This design was run with modified .lib files in place of the original ASAP7 PDK's. Gate delays, capacitances and power were changed (see the excerpt below), so these are not the results of the original ASAP7. The PDK's .lef, .gds and wire RC files are unchanged.

===== src/rtl/coin_dispenser_pkg.sv =====
`default_nettype none
// ============================================================================
//  Module   : coin_dispenser_pkg
//  Purpose  : Shared definitions for the coin dispenser: FSM state encoding,
//             coin denominations, default amount width and small helpers.
//  Revision : 1.0 - initial release
// ============================================================================
package coin_dispenser_pkg;

    typedef enum logic [1:0] {
        ST_IDLE  = 2'd0,
        ST_PULSE = 2'd1,
        ST_GAP   = 2'd2,
        ST_DONE  = 2'd3
    } state_t;

    localparam int COIN_HI       = 10;
    localparam int COIN_LO       = 5;
    localparam int AMT_W_DEFAULT = 8;

    function automatic int max_int(input int a, input int b);
        return (a > b) ? a : b;
    endfunction

    // Only amounts payable with 10c/5c coins are legal.
    function automatic logic is_mult5(input logic [31:0] v);
        return (v % 32'd5) == 32'd0;
    endfunction

endpackage : coin_dispenser_pkg
`default_nettype wire


===== src/rtl/coin_pulse_timer.sv =====
`default_nettype none
// ============================================================================
//  Module   : coin_pulse_timer
//  Purpose  : Loadable down-counter used for both eject-pulse and gap timing.
//  Ports    : clk, rst_n      - clock / async active-low reset
//             load           - load strobe (load_val taken on this edge)
//             load_val       - number of cycles to time
//             expired        - high during the last timed cycle
//  Revision : 1.0 - initial release
// ============================================================================
module coin_pulse_timer #(
    parameter int WIDTH = 3
) (
    input  logic             clk,
    input  logic             rst_n,
    input  logic             load,
    input  logic [WIDTH-1:0] load_val,
    output logic             expired
);

    logic [WIDTH-1:0] count_q;
    logic [WIDTH-1:0] count_d;

    always_comb begin
        count_d = count_q;
        if (load) begin
            count_d = load_val;
        end else if (count_q != '0) begin
            count_d = count_q - WIDTH'(1);
        end
    end

    always_ff @(posedge clk or negedge rst_n) begin
        if (!rst_n) begin
            count_q <= '0;
        end else begin
            count_q <= count_d;
        end
    end

    // A load of N gives N cycles; the N-th one sees count==1.
    assign expired = (count_q == WIDTH'(1));

endmodule : coin_pulse_timer
`default_nettype wire


===== src/rtl/coin_dispenser.sv =====
`default_nettype none
// ============================================================================
//  Module   : coin_dispenser
//  Purpose  : Change payout controller. Accepts a change amount and pays it
//             out greedily as timed 10c / 5c solenoid pulses.
//  Ports    : clk, rst_n  - clock / async active-low reset
//             req_valid   - change request present
//             req_amount  - amount in cents, sampled on accept
//             req_ready   - high only in IDLE
//             eject10     - 10c solenoid drive
//             eject5      - 5c solenoid drive
//             done        - one-cycle pulse on request completion
//             err         - one-cycle pulse on rejected (non-multiple-of-5) request
//             remaining   - cents still owed
//             coins_out   - coins ejected since reset (wrapping)
//  Revision : 1.0 - initial release
// ============================================================================
module coin_dispenser
    import coin_dispenser_pkg::*;
#(
    parameter int PULSE_CYCLES = 4,
    parameter int GAP_CYCLES   = 4,
    parameter int AMT_W        = AMT_W_DEFAULT
) (
    input  logic             clk,
    input  logic             rst_n,
    input  logic             req_valid,
    input  logic [AMT_W-1:0] req_amount,
    output logic             req_ready,
    output logic             eject10,
    output logic             eject5,
    output logic             done,
    output logic             err,
    output logic [AMT_W-1:0] remaining,
    output logic [AMT_W-1:0] coins_out
);

    localparam int TMR_MAX = max_int(PULSE_CYCLES, GAP_CYCLES);
    localparam int TMR_W   = $clog2(TMR_MAX + 1);

    localparam logic [TMR_W-1:0] C_PULSE_LOAD = TMR_W'(PULSE_CYCLES);
    localparam logic [TMR_W-1:0] C_GAP_LOAD   = TMR_W'(GAP_CYCLES);
    localparam logic [AMT_W-1:0] C_COIN_HI    = AMT_W'(COIN_HI);
    localparam logic [AMT_W-1:0] C_COIN_LO    = AMT_W'(COIN_LO);

    state_t           state_q,     state_d;
    logic             req_ready_q, req_ready_d;
    logic             eject10_q,   eject10_d;
    logic             eject5_q,    eject5_d;
    logic             done_q,      done_d;
    logic             err_q,       err_d;
    logic [AMT_W-1:0] remaining_q, remaining_d;
    logic [AMT_W-1:0] coins_out_q, coins_out_d;

    logic             tmr_load;
    logic [TMR_W-1:0] tmr_val;
    logic             tmr_expired;
    logic [AMT_W-1:0] coin_val;

    coin_pulse_timer #(
        .WIDTH (TMR_W)
    ) u_timer (
        .clk      (clk),
        .rst_n    (rst_n),
        .load     (tmr_load),
        .load_val (tmr_val),
        .expired  (tmr_expired)
    );

    // Value of the coin currently being ejected; the selection is latched in
    // the eject flops at PULSE entry so it cannot change mid-pulse.
    assign coin_val = eject10_q ? C_COIN_HI : C_COIN_LO;

    always_comb begin
        state_d     = state_q;
        req_ready_d = 1'b0;
        eject10_d   = 1'b0;
        eject5_d    = 1'b0;
        done_d      = 1'b0;
        err_d       = 1'b0;
        remaining_d = remaining_q;
        coins_out_d = coins_out_q;
        tmr_load    = 1'b0;
        tmr_val     = C_PULSE_LOAD;

        case (state_q)
            ST_IDLE: begin
                req_ready_d = 1'b1;
                if (req_valid && req_ready_q) begin
                    if (!is_mult5(32'(req_amount))) begin
                        // Rejected: stay ready so a retry can land in the err cycle.
                        err_d = 1'b1;
                    end else if (req_amount == '0) begin
                        state_d     = ST_DONE;
                        req_ready_d = 1'b0;
                        done_d      = 1'b1;
                        remaining_d = req_amount;
                    end else begin
                        state_d     = ST_PULSE;
                        req_ready_d = 1'b0;
                        remaining_d = req_amount;
                        tmr_load    = 1'b1;
                        tmr_val     = C_PULSE_LOAD;
                        eject10_d   = (req_amount >= C_COIN_HI);
                        eject5_d    = (req_amount <  C_COIN_HI);
                    end
                end
            end

            ST_PULSE: begin
                eject10_d = eject10_q;
                eject5_d  = eject5_q;
                if (tmr_expired) begin
                    state_d     = ST_GAP;
                    eject10_d   = 1'b0;
                    eject5_d    = 1'b0;
                    tmr_load    = 1'b1;
                    tmr_val     = C_GAP_LOAD;
                    remaining_d = (remaining_q >= coin_val) ? (remaining_q - coin_val) : '0;
                    coins_out_d = coins_out_q + AMT_W'(1);
                end
            end

            ST_GAP: begin
                if (tmr_expired) begin
                    if (remaining_q != '0) begin
                        state_d   = ST_PULSE;
                        tmr_load  = 1'b1;
                        tmr_val   = C_PULSE_LOAD;
                        eject10_d = (remaining_q >= C_COIN_HI);
                        eject5_d  = (remaining_q <  C_COIN_HI);
                    end else begin
                        state_d = ST_DONE;
                        done_d  = 1'b1;
                    end
                end
            end

            ST_DONE: begin
                state_d     = ST_IDLE;
                req_ready_d = 1'b1;
            end

            default: begin
                state_d     = ST_IDLE;
                req_ready_d = 1'b1;
            end
        endcase
    end

    always_ff @(posedge clk or negedge rst_n) begin
        if (!rst_n) begin
            state_q     <= ST_IDLE;
            req_ready_q <= 1'b1;
            eject10_q   <= 1'b0;
            eject5_q    <= 1'b0;
            done_q      <= 1'b0;
            err_q       <= 1'b0;
            remaining_q <= '0;
            coins_out_q <= '0;
        end else begin
            state_q     <= state_d;
            req_ready_q <= req_ready_d;
            eject10_q   <= eject10_d;
            eject5_q    <= eject5_d;
            done_q      <= done_d;
            err_q       <= err_d;
            remaining_q <= remaining_d;
            coins_out_q <= coins_out_d;
        end
    end

    assign req_ready = req_ready_q;
    assign eject10   = eject10_q;
    assign eject5    = eject5_q;
    assign done      = done_q;
    assign err       = err_q;
    assign remaining = remaining_q;
    assign coins_out = coins_out_q;

endmodule : coin_dispenser
`default_nettype wire

===== config.mk =====
export PLATFORM = asap7
export DESIGN_NAME = coin_dispenser
export DESIGN_NICKNAME = d
export VERILOG_FILES = /design/src/rtl/coin_dispenser_pkg.sv /design/src/rtl/coin_pulse_timer.sv /design/src/rtl/coin_dispenser.sv
export SDC_FILE = /design/constraint.sdc
export NUM_CORES = 1
export LEC_CHECK = 0
export BC_NLDM_LIB_FILES = /design/modified/asap7sc7p5t_AO_RVT_FF_nldm_211120.lib /design/modified/asap7sc7p5t_INVBUF_RVT_FF_nldm_220122.lib /design/modified/asap7sc7p5t_OA_RVT_FF_nldm_211120.lib /design/modified/asap7sc7p5t_SIMPLE_RVT_FF_nldm_211120.lib /design/modified/asap7sc7p5t_SEQ_RVT_FF_nldm_220123.lib
export CORE_MARGIN = 1
export CORE_UTILIZATION = 64
export CORNER = BC
export DETAILED_ROUTE_END_ITERATION = 12
export DONT_BUFFER_PORTS = 1
export PLACE_DENSITY_LB_ADDON = 0.25
export RECOVER_POWER = 50
export SETUP_SLACK_MARGIN = 2.0
export SLEW_MARGIN = 40
export SYNTH_ARGS = -nofsm -noshare
export SYNTH_HDL_FRONTEND = slang
export SYNTH_SLANG_ARGS = --single-unit

===== constraint.sdc =====
# times in ps, capacitances in fF
create_clock -name clk -period 372 [get_ports clk]
set_input_delay 37.2 -clock clk [delete_from_list [all_inputs] [get_ports clk]]
set_output_delay 37.2 -clock clk [all_outputs]
set_load 5 [all_outputs]

===== asap7_excerpts/config.mk =====
# From asap7/config.mk (excerpt)
# The design's config.mk overrides what is set with ?=.
export DONT_USE_CELLS          = *x1p*_ASAP7* *xp*_ASAP7*
export DONT_USE_CELLS          += SDF* ICG*
export IO_PLACER_H             ?= M4
export IO_PLACER_V             ?= M5
export PLACE_DENSITY ?= 0.60
export MIN_ROUTING_LAYER       ?= M2
export MIN_CLK_ROUTING_LAYER   ?= M4
export MAX_ROUTING_LAYER       ?= M7

===== asap7_excerpts/tech.lef =====
# From asap7/lef/asap7_tech_1x_201209.lef (excerpt)
LAYER M1
  TYPE ROUTING ;
  DIRECTION VERTICAL ;
  PITCH 0.036 ;
  WIDTH 0.018 ;
END M1
LAYER M2
  TYPE ROUTING ;
  DIRECTION HORIZONTAL ;
  WIDTH 0.018 ;
  PITCH 0.045 0.036 ;
END M2
LAYER M3
  TYPE ROUTING ;
  DIRECTION VERTICAL ;
  PITCH 0.036 ;
  WIDTH 0.018 ;
END M3
LAYER M4
  TYPE ROUTING ;
  DIRECTION HORIZONTAL ;
  PITCH 0.048 ;
  WIDTH 0.024 ;
END M4
LAYER M5
  TYPE ROUTING ;
  DIRECTION VERTICAL ;
  PITCH 0.048 ;
  WIDTH 0.024 ;
END M5
LAYER M6
  TYPE ROUTING ;
  DIRECTION HORIZONTAL ;
  PITCH 0.064 ;
  WIDTH 0.032 ;
END M6
LAYER M7
  TYPE ROUTING ;
  DIRECTION VERTICAL ;
  PITCH 0.064 ;
  WIDTH 0.032 ;
  TYPE ROUTING ;
  DIRECTION VERTICAL ;
END M7
# From asap7/lef/asap7sc7p5t_28_R_1x_220121a.lef (excerpt)
SITE asap7sc7p5t
  CLASS CORE ;
  SIZE 0.054 BY 0.270 ;
END asap7sc7p5t

===== asap7_excerpts/setRC.tcl =====
# From asap7/setRC.tcl (excerpt)
# Resistance in kohm and capacitance in fF, per um of wire. Final timing uses extracted values instead.
set_layer_rc -layer M2 -resistance 4.62311E-02 -capacitance 1.84542E-01
set_layer_rc -layer M3 -resistance 3.63251E-02 -capacitance 1.53955E-01
set_layer_rc -layer M4 -resistance 2.03083E-02 -capacitance 1.89434E-01
set_layer_rc -layer M5 -resistance 1.93005E-02 -capacitance 1.71593E-01
set_layer_rc -layer M6 -resistance 1.18619E-02 -capacitance 1.76146E-01
set_layer_rc -layer M7 -resistance 1.25311E-02 -capacitance 1.47030E-01
set_wire_rc -signal -resistance 3.23151E-02 -capacitance 1.73323E-01
set_wire_rc -clock -resistance 5.13971E-02 -capacitance 1.44549E-01

===== asap7_excerpts/modified/cells.lib =====
/* modified .lib: these are not the original PDK's values */
/* An excerpt, not the whole library; the values are the modified ones that the flow read. It holds,
   for a selection of cell families, the type with the most instances after synthesis (run 1). Some
   cells of the worst setup path after layout (run 1) are included. Some of that path's arcs have
   their delay table, with only the index points near the path's slews and loads. Where several
   tables fit an arc's edges, the slowest sets its delay; tables that set no delay on this path are
   left out. The other tables are samples, cut to their first index points. All files have the units
   and conditions of the first. Other cells, attributes and tables are omitted. */
/* /design/modified/asap7sc7p5t_AO_RVT_FF_nldm_211120.lib (modified) */
library (asap7sc7p5t_AO_RVT_FF_nldm_211120) {
  delay_model : table_lookup;
  capacitive_load_unit (1,ff);
  leakage_power_unit : "1pW";
  time_unit : "1ps";
  voltage_unit : "1V";
  input_threshold_pct_fall : 50;
  input_threshold_pct_rise : 50;
  nom_voltage : 0.77;
  output_threshold_pct_fall : 50;
  output_threshold_pct_rise : 50;
  slew_lower_threshold_pct_fall : 10;
  slew_lower_threshold_pct_rise : 10;
  slew_upper_threshold_pct_fall : 90;
  slew_upper_threshold_pct_rise : 90;
  lu_table_template (delay_template_7x7_x1) {
    variable_1 : input_net_transition;
    variable_2 : total_output_net_capacitance;
  }
  power_lut_template (power_template_7x7_x1) {
    variable_1 : input_transition_time;
    variable_2 : total_output_net_capacitance;
  }
  cell (AO21x1_ASAP7_75t_R) {
    area : 0.08748;
    leakage_power () {
      value : 66.4322;
    }
    pin (Y) {
      direction : output;
      function : "(A1 * A2) + (B)";
      max_capacitance : 46.08;
      internal_power () {
        related_pin : "B";
        when : "(!A1 * !A2)";
        rise_power (power_template_7x7_x1) {
          index_1 ("5, 10, 20");
          index_2 ("0.72, 1.44");
          values ( \
            "0.179371, 0.187809", \
            "0.170758, 0.177702", \
            "0.165715, 0.172009" \
          );
        }
      }
    }
    pin (A1) {
      direction : input;
      capacitance : 0.818411;
    }
    pin (A2) {
      direction : input;
      capacitance : 0.837108;
    }
    pin (B) {
      direction : input;
      capacitance : 0.837491;
    }
  }
  cell (AO22x1_ASAP7_75t_R) {
    area : 0.13122;
    pin (Y) {
      direction : output;
      function : "(A1 * A2) + (B1 * B2)";
      max_capacitance : 46.08;
      timing () {
        related_pin : "A1";
        timing_sense : positive_unate;
        timing_type : combinational;
        when : "(A2 * !B1 * B2)";
        cell_fall (delay_template_7x7_x1) {
          index_1 ("20, 40, 80");
          index_2 ("0.72, 1.44");
          values ( \
            "21.5922, 23.9353", \
            "25.3901, 27.7963", \
            "30.9932, 33.5619" \
          );
        }
      }
    }
    pin (A1) {
      direction : input;
      capacitance : 0.54796;
    }
    pin (A2) {
      direction : input;
      capacitance : 0.595443;
    }
    pin (B1) {
      direction : input;
      capacitance : 0.580122;
    }
    pin (B2) {
      direction : input;
      capacitance : 0.61529;
    }
  }
}
/* /design/modified/asap7sc7p5t_INVBUF_RVT_FF_nldm_220122.lib (modified) */
library (asap7sc7p5t_INVBUF_RVT_FF_nldm_211120) {
  lu_table_template (delay_template_7x7_x1) {
    variable_1 : input_net_transition;
    variable_2 : total_output_net_capacitance;
  }
  cell (BUFx6f_ASAP7_75t_R) {
    area : 0.1458;
    leakage_power () {
      value : 148.73;
    }
    pin (Y) {
      direction : output;
      function : "A";
      max_capacitance : 184.32;
      timing () {
        related_pin : "A";
        timing_sense : positive_unate;
        timing_type : combinational;
        cell_rise (delay_template_7x7_x1) {
          index_1 ("5, 10");
          index_2 ("2.88, 5.76, 11.52");
          values ( \
            "10.956, 12.6207, 15.4995", \
            "12.5001, 14.1564, 17.0102" \
          );
        }
      }
    }
    pin (A) {
      direction : input;
      capacitance : 1.87976;
    }
  }
  cell (INVx1_ASAP7_75t_R) {
    area : 0.04374;
    leakage_power () {
      value : 26.4191;
    }
    pin (Y) {
      direction : output;
      function : "!A";
      max_capacitance : 46.08;
      timing () {
        related_pin : "A";
        timing_sense : negative_unate;
        timing_type : combinational;
        cell_fall (delay_template_7x7_x1) {
          index_1 ("40, 80");
          index_2 ("2.88, 5.76, 11.52, 23.04");
          values ( \
            "13.8338, 20.1649, 30.2711, 49.9291", \
            "17.7755, 26.3639, 39.2459, 59.2864" \
          );
        }
      }
    }
    pin (A) {
      direction : input;
      capacitance : 0.888831;
    }
  }
}
/* /design/modified/asap7sc7p5t_OA_RVT_FF_nldm_211120.lib (modified) */
library (asap7sc7p5t_OA_RVT_FF_nldm_211120) {
  lu_table_template (delay_template_7x7_x1) {
    variable_1 : input_net_transition;
    variable_2 : total_output_net_capacitance;
  }
  cell (OA21x2_ASAP7_75t_R) {
    area : 0.10206;
    leakage_power () {
      value : 75.7715;
    }
    pin (Y) {
      direction : output;
      function : "(A1 * B) + (A2 * B)";
      max_capacitance : 92.16;
      timing () {
        related_pin : "B";
        timing_sense : positive_unate;
        timing_type : combinational;
        when : "(A1 * !A2)";
        cell_rise (delay_template_7x7_x1) {
          index_1 ("5, 10");
          index_2 ("1.44, 2.88");
          values ( \
            "12.1654, 14.0786", \
            "12.854, 14.766" \
          );
        }
      }
    }
    pin (A1) {
      direction : input;
      capacitance : 0.587439;
    }
    pin (A2) {
      direction : input;
      capacitance : 0.616065;
    }
    pin (B) {
      direction : input;
      capacitance : 0.604505;
    }
  }
}
/* /design/modified/asap7sc7p5t_SIMPLE_RVT_FF_nldm_211120.lib (modified) */
library (asap7sc7p5t_SIMPLE_RVT_FF_nldm_250407) {
  lu_table_template (delay_template_7x7) {
    variable_1 : input_net_transition;
    variable_2 : total_output_net_capacitance;
  }
  power_lut_template (power_template_7x7) {
    variable_1 : input_transition_time;
    variable_2 : total_output_net_capacitance;
  }
  cell (AND2x2_ASAP7_75t_R) {
    area : 0.08748;
    cell_leakage_power : 78.595;
    leakage_power () {
      value : 78.595;
    }
    pin (Y) {
      direction : output;
      function : "(A * B)";
      max_capacitance : 92.16;
    }
    pin (A) {
      direction : input;
      capacitance : 0.537251;
    }
    pin (B) {
      direction : input;
      capacitance : 0.54816;
    }
  }
  cell (AND3x1_ASAP7_75t_R) {
    area : 0.08748;
    pin (Y) {
      direction : output;
      function : "(A * B * C)";
      max_capacitance : 46.08;
      timing () {
        related_pin : "B";
        timing_sense : positive_unate;
        timing_type : combinational;
        cell_rise (delay_template_7x7) {
          index_1 ("20, 40");
          index_2 ("0.72, 1.44, 2.88");
          values ( \
            "21.3414, 24.1879, 29.0518", \
            "24.2847, 27.2079, 32.183" \
          );
        }
      }
    }
    pin (A) {
      direction : input;
      capacitance : 0.620656;
    }
    pin (B) {
      direction : input;
      capacitance : 0.581825;
    }
    pin (C) {
      direction : input;
      capacitance : 0.613146;
    }
  }
  cell (NAND2x1_ASAP7_75t_R) {
    area : 0.08748;
    cell_leakage_power : 71.5623;
    leakage_power () {
      value : 71.5623;
    }
    pin (Y) {
      direction : output;
      function : "(!A) + (!B)";
      max_capacitance : 46.08;
      timing () {
        related_pin : "B";
        timing_sense : negative_unate;
        timing_type : combinational;
        cell_rise (delay_template_7x7) {
          index_1 ("20, 40, 80");
          index_2 ("2.88, 5.76");
          values ( \
            "17.4374, 25.2686", \
            "23.0269, 32.2054", \
            "30.991, 43.1407" \
          );
        }
      }
    }
    pin (A) {
      direction : input;
      capacitance : 1.1653;
    }
    pin (B) {
      direction : input;
      capacitance : 1.16699;
    }
  }
  cell (NOR2x1_ASAP7_75t_R) {
    area : 0.08748;
    cell_leakage_power : 25.6888;
    leakage_power () {
      value : 25.6888;
    }
    pin (Y) {
      direction : output;
      function : "(!A * !B)";
      max_capacitance : 46.08;
      timing () {
        related_pin : "A";
        timing_sense : negative_unate;
        timing_type : combinational;
        cell_rise (delay_template_7x7) {
          index_1 ("5, 10, 20");
          index_2 ("0.72, 1.44, 2.88");
          values ( \
            "6.17799, 7.89804, 11.2622", \
            "7.28769, 9.06264, 12.4437", \
            "8.71734, 10.8336, 14.5904" \
          );
        }
      }
    }
    pin (A) {
      direction : input;
      capacitance : 1.41627;
    }
    pin (B) {
      direction : input;
      capacitance : 1.43545;
    }
  }
  cell (OR3x1_ASAP7_75t_R) {
    area : 0.08748;
    cell_leakage_power : 70.6225;
    leakage_power () {
      value : 70.6225;
    }
    pin (Y) {
      direction : output;
      function : "(A) + (B) + (C)";
      max_capacitance : 46.08;
      timing () {
        related_pin : "A";
        timing_sense : positive_unate;
        timing_type : combinational;
        cell_rise (delay_template_7x7) {
          index_1 ("5, 10");
          index_2 ("0.72, 1.44, 2.88");
          values ( \
            "7.08973, 8.56693, 11.3357", \
            "8.08846, 9.56753, 12.3416" \
          );
        }
      }
    }
    pin (A) {
      direction : input;
      capacitance : 0.732138;
    }
    pin (B) {
      direction : input;
      capacitance : 0.686769;
    }
    pin (C) {
      direction : input;
      capacitance : 0.72382;
    }
  }
  cell (TIEHIx1_ASAP7_75t_R) {
    area : 0.04374;
    cell_leakage_power : 0.977276;
    leakage_power () {
      value : 0.977276;
    }
    pin (H) {
      direction : output;
      function : "1";
    }
  }
  cell (XNOR2x2_ASAP7_75t_R) {
    area : 0.16038;
    cell_leakage_power : 165.171;
    leakage_power () {
      value : 165.171;
    }
    pin (Y) {
      direction : output;
      function : "(A * B) + (!A * !B)";
      max_capacitance : 92.16;
      timing () {
        related_pin : "A";
        timing_sense : non_unate;
        timing_type : combinational;
        cell_rise (delay_template_7x7) {
          index_1 ("5, 10, 20");
          index_2 ("1.44, 2.88");
          values ( \
            "14.5147, 16.1019", \
            "15.3235, 16.9144", \
            "16.739, 18.328" \
          );
        }
      }
      internal_power () {
        related_pin : "B";
        rise_power (power_template_7x7) {
          index_1 ("5, 10, 20");
          index_2 ("1.44, 2.88");
          values ( \
            "2.20377, 2.23855", \
            "2.18271, 2.21541", \
            "2.16995, 2.2033" \
          );
        }
      }
    }
    pin (A) {
      direction : input;
      capacitance : 1.13635;
    }
    pin (B) {
      direction : input;
      capacitance : 1.06506;
    }
  }
}
/* /design/modified/asap7sc7p5t_SEQ_RVT_FF_nldm_220123.lib (modified) */
library (asap7sc7p5t_SEQ_RVT_FF_nldm_220123) {
  lu_table_template (delay_template_7x7) {
    variable_1 : input_net_transition;
    variable_2 : total_output_net_capacitance;
  }
  power_lut_template (passive_power_template_7x1) {
    variable_1 : input_transition_time;
  }
  cell (DFFASRHQNx1_ASAP7_75t_R) {
    area : 0.37908;
    leakage_power () {
      value : 116.309;
    }
    pin (QN) {
      direction : output;
      function : "IQN";
      max_capacitance : 46.08;
      timing () {
        related_pin : "CLK";
        timing_sense : non_unate;
        timing_type : rising_edge;
        cell_rise (delay_template_7x7) {
          index_1 ("20, 40, 80");
          index_2 ("2.88, 5.76, 11.52");
          values ( \
            "63.1764, 75.2751, 95.8924", \
            "68.0867, 80.1846, 100.793", \
            "74.5199, 86.6104, 107.23" \
          );
        }
      }
    }
    pin (CLK) {
      direction : input;
      capacitance : 0.739633;
      internal_power () {
        when : "(!D * !RESETN * !SETN * !QN)";
        rise_power (passive_power_template_7x1) {
          index_1 ("5, 10, 20");
          values ( \
            "0.424815, 0.418668, 0.412714" \
          );
        }
      }
    }
    pin (D) {
      direction : input;
      capacitance : 0.916441;
    }
    pin (RESETN) {
      direction : input;
      capacitance : 1.18028;
    }
    pin (SETN) {
      direction : input;
      capacitance : 1.71176;
    }
    ff (IQN,IQNN) {
      clear : "!SETN";
      clocked_on : "CLK";
      next_state : "!D";
      preset : "!RESETN";
    }
  }
}

(results with the modified .lib)
-- Word level (Yosys, flattened, before mapping)
Cells that the tools add are included.
- output and inout bits: 21
- bits in registers: 26
- eq/ne operators: 8
- order comparisons: 5
- divide/modulo/power cells: 1
- add/sub/neg operators: 3
- mux-type cells: 46
- reduce and logical (&&, ||, !) cells: 11
- operator list (operator ; count):
    32-bit zero test ; 1
    8-bit by 3-bit modulo with 32-bit output (second input constant) ; 1
    8-bit two-way mux ; 4
    1-bit two-way mux ; 26
    8-bit by 4-bit >= comparator with 1-bit output (second input constant) ; 2
    8-bit by 4-bit less-than comparator with 1-bit output (second input constant) ; 2
    8-bit one-hot mux with 2 select lines ; 1
    2-bit two-way mux ; 6
    1-bit one-hot mux with 3 select lines ; 3
    8-bit by 1-bit adder with 8-bit output (second input constant) ; 1
    8-bit by 4-bit >= comparator with 1-bit output ; 1
    8-bit zero test ; 1
    2-bit != test (second input constant) ; 4
    2-bit one-hot mux with 4 select lines ; 1
    4-bit AND reduction ; 2
    8-bit nonzero test ; 1
    8-bit by 4-bit subtractor with 8-bit output ; 1
    3-bit two-way mux ; 2
    2-bit equality test (second input constant) ; 2
    4-bit two-way mux ; 1
    1-bit one-hot mux with 2 select lines ; 2
    2-bit nonzero test ; 2
    3-bit by 1-bit equality test with 1-bit output (second input constant) ; 1
    3-bit nonzero test ; 1
    5 further kinds ; 5

-- Depth between registers and ports, before layout
Gate-level depths: netlist (run 1).
- word-level depth: 6
- mapped depth: 9
- mapped depth without buffers: 8

-- Hierarchy
Synthesis (run 1) repeated with hierarchy kept, for this count alone.
- cell total of the unflattened synthesis: 250
- area total of the unflattened synthesis: 31.289 µm²
- by module, submodules not included (module ; sequential area each (µm²) ; instances ; cells each ; area an instance (µm²)):
    coin_dispenser ; 8.719 ; 1 ; 234 ; 29.073
    coin_pulse_timer ; 1.137 ; 1 ; 16 ; 2.216

-- Worst setup path before layout (run 1)
No wires, ideal clock.
- path kind: reg-to-reg
- from: register eject10_q (netlist: eject10)
- to: register remaining_q[1] (netlist: remaining[1])
- stages on the path, launching flop included: 9
- path buffers: 0
- library setup time: 18.6 ps
- data required time: 353.4 ps
- path slack: 127.9 ps
- arrival: 225.5 ps
- cells stage by stage: DFFASRHQNx1 INVx1 AO22x1 AO22x1 NAND2x1 AND3x1 AO21x1 OA21x2 AO21x1
- word-level cells in the longest chain between the ends: 5
- elaborated cells between the ends (all ways): 6
- classes of those cells: add/sub (1); order compare (1); mux (4)
- RTL lines (item ; RTL line ; text):
    start: declaration ; coin_dispenser.sv:48 ; logic eject10_q, eject10_d;
    start signal: assignment ; coin_dispenser.sv:164 ; eject10_q <= eject10_d;
    4-bit two-way mux * ; coin_dispenser.sv:72 ; assign coin_val = eject10_q ? C_COIN_HI : C_COIN_LO;
    8-bit by 4-bit subtractor with 8-bit output or 8-bit by 4-bit >= comparator with 1-bit output (tied branches) ; coin_dispenser.sv:119 ; remaining_d = (remaining_q >= coin_val) ? (remaining_q - coin_val) : '0;
    8-bit two-way mux * ; coin_dispenser.sv:119 ;
    8-bit two-way mux * ; coin_dispenser.sv:113 ; if (tmr_expired) begin
    8-bit one-hot mux with 2 select lines * ; coin_dispenser.sv:86 ; case (state_q)
    end signal: assignment ; coin_dispenser.sv:168 ; remaining_q <= remaining_d;
    end: declaration ; coin_dispenser.sv:52 ; logic [AMT_W-1:0] remaining_q, remaining_d;
Every way passes the cells marked *; elsewhere a longest branch is shown, timed or not. The select of a mux whose other input is x is not followed.
A chain may end at the register's enable or synchronous reset.

-- Final worst setup path (run 1)
Same ends and word-level chain as after synthesis.

-- Cells and area after synthesis (run 1), for the excerpt's cell types
- cells by type (cell ; count ; area of all instances (µm²)):
    INVx1 ; 35 ; 1.531
    DFFASRHQNx1 ; 26 ; 9.856
    AO21x1 ; 26 ; 2.274
    AND2x2 ; 15 ; 1.312
    OR3x1 ; 14 ; 1.225
    AND3x1 ; 12 ; 1.050
    XNOR2x2 ; 11 ; 1.764
    OA21x2 ; 11 ; 1.123
    NAND2x1 ; 11 ; 0.962
    NOR2x1 ; 10 ; 0.875
    BUFx6f ; 3 ; 0.437
    AO22x1 ; 2 ; 0.262
    TIEHIx1 ; 1 ; 0.044
    other types (26) ; 64 ; 7.829
    total ; 241 ; 30.545

-- Cell delays on the worst setup path of the routed design (run 1)
Loads are pin plus wire capacitance. Wire resistance can move a delay away from a plain table lookup.
- path kind: reg-to-reg
- clock arrival at the launching flip-flop: 42.3 ps
- arc by arc (cell ; pins ; edges ; wire delay to the input (ps) ; input transition (ps) ; fanout ; load (fF) ; cell delay (ps) ; arrival at the output (ps)):
    DFFASRHQNx1 ; CLK -> QN ; rise -> rise ; 0.0 ; 42.7 ; 5 ; 4.91 ; 76.7 ; 119.1
    INVx1 ; A -> Y ; rise -> fall ; 0.3 ; 50.8 ; 5 ; 8.89 ; 27.5 ; 146.8
    AO22x1 ; A1 -> Y ; fall -> fall ; 0.4 ; 40.6 ; 1 ; 0.86 ; 25.9 ; 173.2
    AO22x1 ; B1 -> Y ; fall -> fall ; 0.1 ; 9.9 ; 6 ; 6.72 ; 34.2 ; 207.4
    NAND2x1 ; B -> Y ; fall -> rise ; 1.0 ; 38.9 ; 4 ; 3.85 ; 25.6 ; 234.1
    AND3x1 ; B -> Y ; rise -> rise ; 0.4 ; 32.8 ; 1 ; 0.94 ; 24.1 ; 258.5
    AO21x1 ; B -> Y ; rise -> rise ; 0.1 ; 11.7 ; 1 ; 0.81 ; 12.3 ; 270.9
    OA21x2 ; B -> Y ; rise -> rise ; 0.1 ; 9.9 ; 1 ; 0.87 ; 12.1 ; 283.1
    AO21x1 ; B -> Y ; rise -> rise ; 0.0 ; 5.9 ; 1 ; 1.02 ; 11.4 ; 294.5
- arrival: 294.5 ps
- data required time: 402.8 ps
- path slack: 108.2 ps

(results with the modified .lib)
==> results.yml, run 1 <==
status:
  status: "completed"
floorplan:
  rows: 25
  die_h_um: 8.908
  start_util_pct: 65.98
  fp.dieArea_um2: 79.35
  pin_count: 32
  core_region_area_um2: 46.29
  die_w_um: 8.908
global_routing:
  grt_max_degree: 27
  grt_usage_pct: 9.074
  grt_pass1_vias: 2078
  grt_overflow: 0
  grt_pass1_wl_um: 929
pwr:
  power.density_nw_per_um2: 5671
  leakage_nw: 15.40
  max-vdd-ir-drop_mv: 2.155
sta:
  fin_crit_sh_pct: 70.91
  worstMarginPinSlew_ps: 113.8
  fmax_mhz: 3791
  finalSetupTns_ps: 0
  rsz0062_at_grt: "no"
  hold_viol_final: 0
  period_needed_ps: 263.8
  slew_headroom_pct: 64.45
  finalClockSkew_ps: 4.572
  finalMaxSlewViolations: 0
  setup_viol: 0
route:
  wl_um: 563
  drt-m2-wl_um: 189
  drt-pass1-iter-count: 4
  route.detailed.drc: 0
  drtIter0Drc: 26
  wl_per_cell_um: 1.754
  viasPerCell: 7.196
  postRouteAntennaNets: 0
  vias: 2310
  m3_length_um: 270
  wl_m4_um: 80
clock_network:
  clk_latency_ps: 43
  cts_setup_buffers: 0
  clk_pin_slew_ps: 43
  hold_buffers: 7
  h-tree-depth: 1
  root_buffer: "BUFx2"
  cts_buffer_depth: 2
  cts_tree: "done"
  ctsResizeCount: 0
  tritoncts.num_buffers: 3
  cts_num_sinks: 26
cells_and_area:
  nets: 283
  syn_to_final_growth_pct: 8.354
  fillers: 261
  antennaDiodeCount: 0
  drive_gt1_share_pct: 26.20
  layout.cells.non_filler: 321
worst_setup_path:
  r2r-end: "remaining[1]$_DFFE_PN0P_"
  r2r_start: "eject10$_DFFE_PN0P_"
  cp.arrival_ps: 295
  crit_start: "eject10$_DFFE_PN0P_"
  criticalPathCategory: "reg2reg"
  rr_worst_depth: 8
  required_ps: 403
  start_kind: "register"
  setup.worst_path.end_class: "register"
  reg2reg_slack_ps: 108
  cp_max_fo: 6
placed_design:
  io_buffers: 0
  place.gp.congestion: 0.5627
  place_inst: 309
  hpwl_um: 431
synth:
  synthCells: 241
  synth_area_um2: 30.55
  synth_cell_types: 39
  yosys_warnings: 1
  ys_seq_area_share_pct: 32.27
  synth_seq_cells: 26
  syn_area_per_cell_um2: 0.1267
hold_path:
  hold_path_class: "in2reg"
  worstHoldEndpoint: "done$_DFF_PN0_"
  holdPathStages: 3
  worstHoldStart: "req_amount[0]"
flow_run:
  maxCapViolations: 0
-- through the flow --
step / hold slack (ps) / area, um^2 / setup slack, ps / total power [mW] / util, %
2_1_floorplan: 4.960 / 31.64 / 127.9 / 0.1237 / -
3_3_place_gp: 16.48 / 32.24 / 118.4 / 0.1213 / 69.64
3_5_place_dp: 16.60 / 32.24 / 115.7 / 0.1214 / 69.64
4_1_cts: 0.8754 / 33.04 / 110.1 / 0.1882 / 71.37
5_1_grt: 1.490 / 33.10 / 101.2 / 0.1926 / 71.50
6_report: 2.598 / 33.10 / 108.2 / 0.1877 / 71.50
-- flip-flops by register name, indices dropped and copies added, names as in the netlist --
name / cells
eject10: 1
eject5: 1
u_timer.count_q: 3
state_q: 2
coins_out: 8
remaining: 8
req_ready: 1
err: 1
done: 1
-- cell usage after synthesis --
cell / count / area share [%]
AND3x2: 1 / 0.33
AND5x1: 2 / 0.76
AO22x2: 1 / 0.48
OR3x1: 14 / 4.0
NAND2x1: 11 / 3.2
BUFx4: 1 / 0.33
NOR2x1: 10 / 2.9
AND4x1: 5 / 1.7
BUFx6f: 3 / 1.4
OR2x4: 1 / 0.38
DFFASRHQNx1: 26 / 32
OR2x2: 3 / 0.86
OAI22x1: 2 / 0.95
AOI21x1: 5 / 1.9
NAND3x1: 4 / 2.1
BUFx8: 1 / 0.57
OA33x2: 1 / 0.48
AO32x1: 5 / 1.9
BUFx2: 2 / 0.48
AOI22x1: 2 / 0.95
OA211x2: 5 / 1.9
AOI211x1: 2 / 1.1
AO221x2: 2 / 1.1
OA21x2: 11 / 3.7
INVx4: 1 / 0.29
AO22x1: 2 / 0.86
INVx1: 35 / 5.0
AO21x1: 26 / 7.4
OR4x1: 4 / 1.3
AO221x1: 1 / 0.48
INVx2: 1 / 0.19
AND3x1: 12 / 3.4
AND4x2: 5 / 1.9
AND2x2: 15 / 4.3
OAI21x1: 4 / 1.5
AOI221x1: 1 / 0.67
TIEHIx1: 1 / 0.14
XNOR2x2: 11 / 5.8
OA22x2: 2 / 0.95
-- metal layers --
| layer | GRT usage (%) | part of all wire, % | vias up |
|---|---|---|---|
| M7 | 0 | 0 | - |
| M4 | 2.571 | 14 | 26 |
| M6 | 0 | 0 | 0 |
| M2 | 20.47 | 34 | 1194 |
| M1 | - | - | 885 |
| M3 | 18.37 | 48 | 205 |
| M5 | 2.747 | 3.9 | 0 |
-- where the power goes --
group	internal, mW	total (mW)	switching, mW
Sequential	0.0868	0.0868	0
Clock	0.0185	0.0632	0.0448
Combinational	0.0177	0.0377	0.0199
Total	0.123	0.188	0.0647
-- how the worst max path moves through the flow --
stage	endpoint	slack (ps)
after global placement	remaining[2]$_DFFE_PN0P_	118
after floorplan	remaining[1]$_DFFE_PN0P_	128
after detailed placement	remaining[2]$_DFFE_PN0P_	116
after CTS	remaining[1]$_DFFE_PN0P_	110
final	remaining[1]$_DFFE_PN0P_	108
after global routing	remaining[1]$_DFFE_PN0P_	101
-- cell families after synthesis --
| family | count (synthesis) | synth area share [%] |
|---|---|---|
| AO/OA/AOI/OAI | 72 | 26.40 |
| XOR/XNOR | 11 | 5.776 |
| buffers and inverters | 44 | 8.305 |
| flip-flops | 26 | 32.27 |
| other | 1 | 0.1432 |
| AND/OR/NAND/NOR | 87 | 27.11 |
-- area by class of cell --
class | count | area (um^2) | area share [%]
multi-input combinational | 170 | 18.09 | 54.67
clock buffer | 3 | 0.2187 | 0.6608
tap | 50 | 1.458 | 4.405
tie | 26 | 1.137 | 3.436
timing repair buffer | 8 | 0.5832 | 1.762
inverter | 37 | 1.677 | 5.066
clock inverter | 1 | 0.07290 | 0.2203
sequential | 26 | 9.856 | 29.78
-- layout by cell type, fill, tap and decap left out, types with 12 or more instances in the layout --
cell | netlist | final
DFFASRHQNx1 | 26 | 26
OR3x1 | 14 | 14
INVx1 | 35 | 35
AO21x1 | 26 | 26
TIEHIx1 | 1 | 26
AND3x1 | 12 | 12
AND2x2 | 15 | 15
-- critical path: stages (launching register included) --
cell and delay (ps):
DFFASRHQNx1 77, INVx1 27, AO22x1 26, AO22x1 34, NAND2x1 26, AND3x1 24, AO21x1 12, OA21x2 12
AO21x1 11
No activity file was read; power rests on OpenSTA's default activity.
==> run 2: changes to the inputs <==
--- a/config.mk
+++ b/config.mk
@@ -5,9 +5,10 @@
 export SDC_FILE = /design/constraint.sdc
 export NUM_CORES = 1
 export LEC_CHECK = 0
+export ABC_AREA = 1
 export BC_NLDM_LIB_FILES = /design/modified/asap7sc7p5t_AO_RVT_FF_nldm_211120.lib /design/modified/asap7sc7p5t_INVBUF_RVT_FF_nldm_220122.lib /design/modified/asap7sc7p5t_OA_RVT_FF_nldm_211120.lib /design/modified/asap7sc7p5t_SIMPLE_RVT_FF_nldm_211120.lib /design/modified/asap7sc7p5t_SEQ_RVT_FF_nldm_220123.lib
 export CORE_MARGIN = 1
-export CORE_UTILIZATION = 64
+export CORE_UTILIZATION = 63
 export CORNER = BC
 export DETAILED_ROUTE_END_ITERATION = 12
 export DONT_BUFFER_PORTS = 1
==> constraint.sdc (replaced) <==
# times in ps, capacitances in fF
create_clock -name clk -period 270 [get_ports clk]
set_input_delay 27 -clock clk [delete_from_list [all_inputs] [get_ports clk]]
set_output_delay 27 -clock clk [all_outputs]
set_load 5 [all_outputs]
(results with the modified .lib)
==> run 2 against run 1 <==
  * The flow now finishes with violations (hold timing)
  * Worst setup slack got worse by 90 ps
  * Worst hold slack worse by 2.7 ps
  * Flip-flop and latch count did not move
  * Clock skew up 2.4 ps
  * Wire length is 5.9% lower
  * Largest power group unchanged
  * Critical endpoint is now remaining[0]$_DFFE_PN0P_
  * Combinational power rose to 3.2 times the previous value
  * Sequential power increased by 39%
==> results.yml, run 2 <==
sta:
  rsz0062_at_grt: "no"
  worstMarginPinSlew_ps: 112.8
  slew_headroom_pct: 64.75
  fin_crit_sh_pct: 93.15
  finalClockSkew_ps: 6.940
  setup_viol: 0
  holdWs_ps: -0.08665
  hold_viol_final: 1
  fmax_mhz: 3976
  period_needed_ps: 251.5
  finalSetupTns_ps: 0
  finalMaxSlewViolations: 0
synth:
  synth_most_common_cell: "INVx1"
  yosysTopAreaCell: "DFFASRHQNx1"
  synth_area_um2: 31.92
  synthArstFlopShare_pct: 100.0
  synth_cell_types: 34
  synth.top_cell.area_share_pct: 30.88
  synthTopCellsByCount: "INVx1 (62), OAI21x1 (45), DFFASRHQNx1 (26), NAND2x1 (22), XOR2x2 (20)"
  synth_area_leaders: "DFFASRHQNx1 (31%), OAI21x1 (16%), XOR2x2 (10%)"
  ys.flop_type: "DFFASRHQNx1"
  syn_area_per_cell_um2: 0.1237
  synth_seq_cells: 26
  yosys_warnings: 1
  synthCells: 258
  ys_seq_area_share_pct: 30.88
worst_setup_path:
  criticalPathCategory: "reg2reg"
  cp_slowest_cell: "DFFASRHQNx1"
  setup.worst_path.end_class: "register"
  start_kind: "register"
  cp.arrival_ps: 278
  required_ps: 297
  cp_max_fo: 6
  max_stage_delay_ps: 59
  path_cells: "BUFx3 > NAND2x1 > NAND2x1 > AO32x1 > NOR2x1 > INVx1 > NOR2x1 > AO21x1 > INVx1 > AO32x1 > OAI21x1 > OAI21x1"
cells_and_area:
  final_common_cell: "INVx1"
  syn_to_final_growth_pct: 15.62
  antennaDiodeCount: 0
  layout.cells.non_filler: 368
  drive_gt1_share_pct: 26.90
  nets: 328
  layout_common_cells: "INVx1 (61), OAI21x1 (45), DFFASRHQNx1 (26), TIEHIx1 (26), BUFx2 (25)"
  fillers: 260
pwr:
  power_frac_comb_pct: 36.7
  power.internal_uw: 205.7
  leakage_nw: 16.85
  switchingPower_uw: 123.9
  power.share.sequential_pct: 36.8
  power.density_nw_per_um2: 8931
  power_frac_clock_pct: 26.5
  max-vdd-ir-drop_mv: 3.467
  p_sw_share_pct: 37.58
clock_network:
  ctsResizeCount: 0
  cts_buffer_depth: 2
  cts_tree: "done"
  cts_num_sinks: 26
  clk_latency_ps: 44
  root_buffer: "BUFx2"
  clk_pin_slew_ps: 46
  tritoncts.num_buffers: 3
  h-tree-depth: 1
route:
  wl_per_cell_um: 1.440
  viasPerCell: 6.188
  wl_um: 530
  vias: 2277
  route.detailed.drc: 0
  drtIter0Drc: 32
  m3_length_um: 254
  wl_m4_um: 55
  postRouteAntennaNets: 0
  drt-m2-wl_um: 199
  drt-pass1-iter-count: 2
placed_design:
  hpwl_um: 418.2
  place.gp.congestion: 0.5059
  io_buffers: 0
  place_inst: 341
global_routing:
  grt_usage_pct: 8.431
  grt_pass1_vias: 2102
  grt_max_degree: 27
  grt_overflow: 0
  grt_pass1_wl_um: 897
hold_path:
  hold_path_class: "in2async"
status:
  failed_checks: "hold timing"
  status: "finished with violations"
floorplan:
  pin_count: 32
  die_h_um: 9.117
  core_region_area_um2: 49.66
  die_w_um: 9.117
  fp.dieArea_um2: 83.12
  start_util_pct: 64.27
  rows: 26
flow_run:
  maxCapViolations: 0
-- run 2: cell types whose count changed after synthesis, moves of 7 or more --
cell,previous run,this run
AND2x2,15,2
AND3x1,12,4
AO21x1,26,7
INVx1,35,62
NAND2x1,11,22
OA21x2,11,4
OAI21x1,4,45
OR3x1,14,1
XNOR2x2,11,3
XOR2x2,0,20
-- run 2: what timing repair did --
action / CTS / global route
hold buffers: 22 / 0
setup endpoints to repair: 0 / 1
endpoints found under the hold margin: 36 / 0
setup buffers: 0 / 1
-- run 2: stage by stage --
step / total power, mW / util [%] / instance area, um^2 / setup slack [ps]
after floorplan: 0.2313 / - / 33.14 / -15.16
after global placement: 0.2337 / 70.32 / 34.92 / 6.203
after detailed placement: 0.2344 / 70.32 / 34.92 / 3.305
after CTS: 0.3298 / 74.13 / 36.81 / 9.966
after global routing: 0.3390 / 74.31 / 36.90 / 11.95
final: 0.3296 / 74.31 / 36.90 / 18.48
-- run 2: layer usage --
metal | track usage, % | part of all wire, % | vias to the layer above
M5 | 1.719 | 4.0 | 0
M2 | 19.18 | 38 | 1231
M7 | 0 | 0 | -
M1 | - | - | 906
M4 | 3.186 | 10 | 24
M6 | 0 | 0 | 0
M3 | 16.90 | 48 | 116
-- run 2: worst max-delay path: cells and delay by family (launching register included) --
family	cells	cell delay [ps]
and+or+nand+nor	4	52
DFF	1	59
buffers and inverters	3	42
AOI/OAI and AO/OA	5	80
-- run 2: kinds of logic after synthesis --
| group | after synthesis | synth area share [%] |
|---|---|---|
| buffers and inverters | 71 | 11.51 |
| AOI/OAI and AO/OA | 70 | 25.13 |
| and+or+nand+nor | 66 | 20.37 |
| DFF | 26 | 30.88 |
| xor gates and xnor gates | 23 | 11.56 |
| adders and majority gates | 1 | 0.4111 |
| other | 1 | 0.1370 |
-- run 2: final timing paths --
check,start,endpoint,slack (ps),depth (start not counted)
max,eject10$_DFFE_PN0P_,remaining[0]$_DFFE_PN0P_,18,12
min,rst_n,coins_out[4]$_DFFE_PN0P_,-0.09,2
max reg2reg,eject10$_DFFE_PN0P_,remaining[0]$_DFFE_PN0P_,18,12
min reg2reg,remaining[6]$_DFFE_PN0P_,remaining[6]$_DFFE_PN0P_,55,1
max in group asynchronous,rst_n,req_ready$_DFF_PN1_,208,2
min in group clk,req_amount[5],eject5$_DFFE_PN0P_,3,5
-- run 2: cell type report --
| cell class | instances | area, um^2 | area share (%) |
|---|---|---|---|
| Clock buffer | 3 | 0.2187 | 0.5927 |
| Tie cell | 26 | 1.137 | 3.082 |
| Timing Repair Buffer | 36 | 2.887 | 7.823 |
| Tap cell | 52 | 1.516 | 4.109 |
| Inverter | 64 | 2.872 | 7.783 |
| Sequential cell | 26 | 9.856 | 26.71 |
| Clock inverter | 1 | 0.07290 | 0.1976 |
| Multi-Input combinational cell | 160 | 18.34 | 49.70 |
-- run 2: power groups by stage --
stage | Sequential (mW) | Combinational, mW | Clock (mW)
after floorplan | 0.125 | 0.106 | 0
after global placement | 0.125 | 0.109 | 0
after detailed placement | 0.125 | 0.110 | 0
after CTS | 0.121 | 0.121 | 0.0875
after global routing | 0.121 | 0.126 | 0.0914
final | 0.121 | 0.121 | 0.0874
==> run 3: changes to the inputs <==
==> constraint.sdc (replaced) <==
# times in ps, capacitances in fF
create_clock -name clk -period 270 [get_ports clk]
set_input_delay 27 -clock clk [delete_from_list [all_inputs] [get_ports clk]]
set_output_delay 27 -clock clk [all_outputs]
set_load 2 [all_outputs]
(results with the modified .lib)
==> run 3 against run 2 <==
  * The run now ends clean
  * Global-route usage grew 0.18 points
  * Worst setup slack got worse by 0.59 ps
  * Sequential share of layout area increased by 0.26 points
  * First-iteration DRC count is 22% lower
  * Worst hold slack improved by 1.6 ps
  * Utilization down 0.70 points
  * Combinational power barely moved
==> results.yml, run 3 (same netlist as run 2, synthesis figures left out) <==
worst_setup_path:
  criticalPathCategory: "reg2reg"
  setup.worst_path.end_class: "register"
  rr_worst_depth: 12
  required_ps: 297
  cp_max_fo: 6
  cp.arrival_ps: 279
  start_kind: "register"
route:
  wl_m4_um: 60
  m3_length_um: 268
  route.detailed.drc: 0
  wl_per_cell_um: 1.475
  viasPerCell: 6.321
  drtIter0Drc: 25
  wl_um: 537
  vias: 2301
  drt-pass1-iter-count: 2
  drt-m2-wl_um: 186
  postRouteAntennaNets: 0
floorplan:
  pin_count: 32
  die_h_um: 9.117
  die_w_um: 9.117
  start_util_pct: 64.27
  core_region_area_um2: 49.66
  fp.dieArea_um2: 83.12
  rows: 26
sta:
  period_needed_ps: 252.1
  finalSetupTns_ps: 0
  setup_viol: 0
  fin_crit_sh_pct: 93.37
  worstMarginPinSlew_ps: 115.4
  setup_ws_ps: 17.89
  fmax_mhz: 3967
  slew_headroom_pct: 63.95
  finalClockSkew_ps: 5.329
  holdWs_ps: 1.527
  rsz0062_at_grt: "no"
  hold_viol_final: 0
  finalMaxSlewViolations: 0
global_routing:
  grt_pass1_vias: 2114
  grt_usage_pct: 8.608
  grt_overflow: 0
  grt_max_degree: 27
  grt_pass1_wl_um: 901
clock_network:
  cts_buffer_depth: 2
  cts_tree: "done"
  cts_num_sinks: 26
  h-tree-depth: 1
  root_buffer: "BUFx2"
  ctsResizeCount: 0
  clk_latency_ps: 43
  clk_pin_slew_ps: 43
  tritoncts.num_buffers: 3
flow_run:
  maxCapViolations: 0
placed_design:
  hpwl_um: 417.1
  dp_slack_ps: 2.672
  place.gp.congestion: 0.5193
  io_buffers: 0
cells_and_area:
  drive_gt1_share_pct: 25.96
  nets: 324
  layout_common_cells: "INVx1 (61), OAI21x1 (45), DFFASRHQNx1 (26), TIEHIx1 (26), BUFx2 (25)"
  syn_to_final_growth_pct: 14.53
  utilization_pct: 73.61
  antennaDiodeCount: 0
  final_common_cell: "INVx1"
hold_path:
  hold_path_class: "in2async"
status:
  status: "completed"
pwr:
  power.density_nw_per_um2: 9019
  p_total_uw: 329.7
  leakage_nw: 16.54
  max-vdd-ir-drop_mv: 2.962
## run 3: cell types whose count changed in the layout (fill, tap and decap cells not counted)
cell   delta
BUFx3     -4
## run 3: where the power goes
group          switching, mW  internal, mW
clock                 0.0611        0.0254
combinational         0.0626        0.0594
sequential                 0         0.121
## run 3: routing by layer
metal / track usage, % / part of all wire, %
M2: 19.33 / 35
M3: 17.58 / 50
M4: 2.878 / 11
M5: 2.041 / 4.1
M6: 0 / 0
M7: 0 / 0
## run 3: worst paths after layout
check                                                end                      from  slack (ps)
worst max-delay path            remaining[5]$_DFFE_PN0P_  remaining[0]$_DFFE_PN0P_          18
worst min-delay path            coins_out[5]$_DFFE_PN0P_                     rst_n           2
worst max register to register  remaining[5]$_DFFE_PN0P_  remaining[0]$_DFFE_PN0P_          18
worst min register to register  remaining[7]$_DFFE_PN0P_  remaining[7]$_DFFE_PN0P_          55
max in group asynchronous            req_ready$_DFF_PN1_                     rst_n         210
min in group clk                          done$_DFF_PN0_             req_amount[1]           3
## run 3: area by class of cell
| type | count | area, um^2 |
|---|---|---|
| tie | 26 | 1.137 |
| sequential | 26 | 9.856 |
| multi-input combinational | 160 | 18.34 |
| fill | 277 | 13.11 |
| timing repair buffer | 32 | 2.537 |
| inverter | 64 | 2.872 |
| clock buffer | 3 | 0.2187 |
| clock inverter | 1 | 0.07290 |
| tap | 52 | 1.516 |
## run 3: critical path, cell delays in order (launching register included)
cell and delay, ps:
DFFASRHQNx1 64, INVx1 17, NAND2x1 15, NAND2x1 15
AO32x1 27, NOR2x1 12, INVx1 9, NOR2x1 11
AO21x1 18, INVx1 12, AO22x1 20, OAI21x1 8
OAI21x1 5
## run 3: what timing repair did
| action | in CTS | in global routing |
|---|---|---|
| endpoints found under the hold margin | 36 | 1 |
| setup endpoints to repair | 0 | 5 |
| hold buffers | 21 | 1 |
| setup buffers | 0 | 1 |
## run 3: through the flow
stage	area (um^2)	std cells
finish	36.55	364
floorplan	33.14	283
global placement	34.57	337
global route	36.55	364
CTS	36.39	362
detailed placement	34.57	337
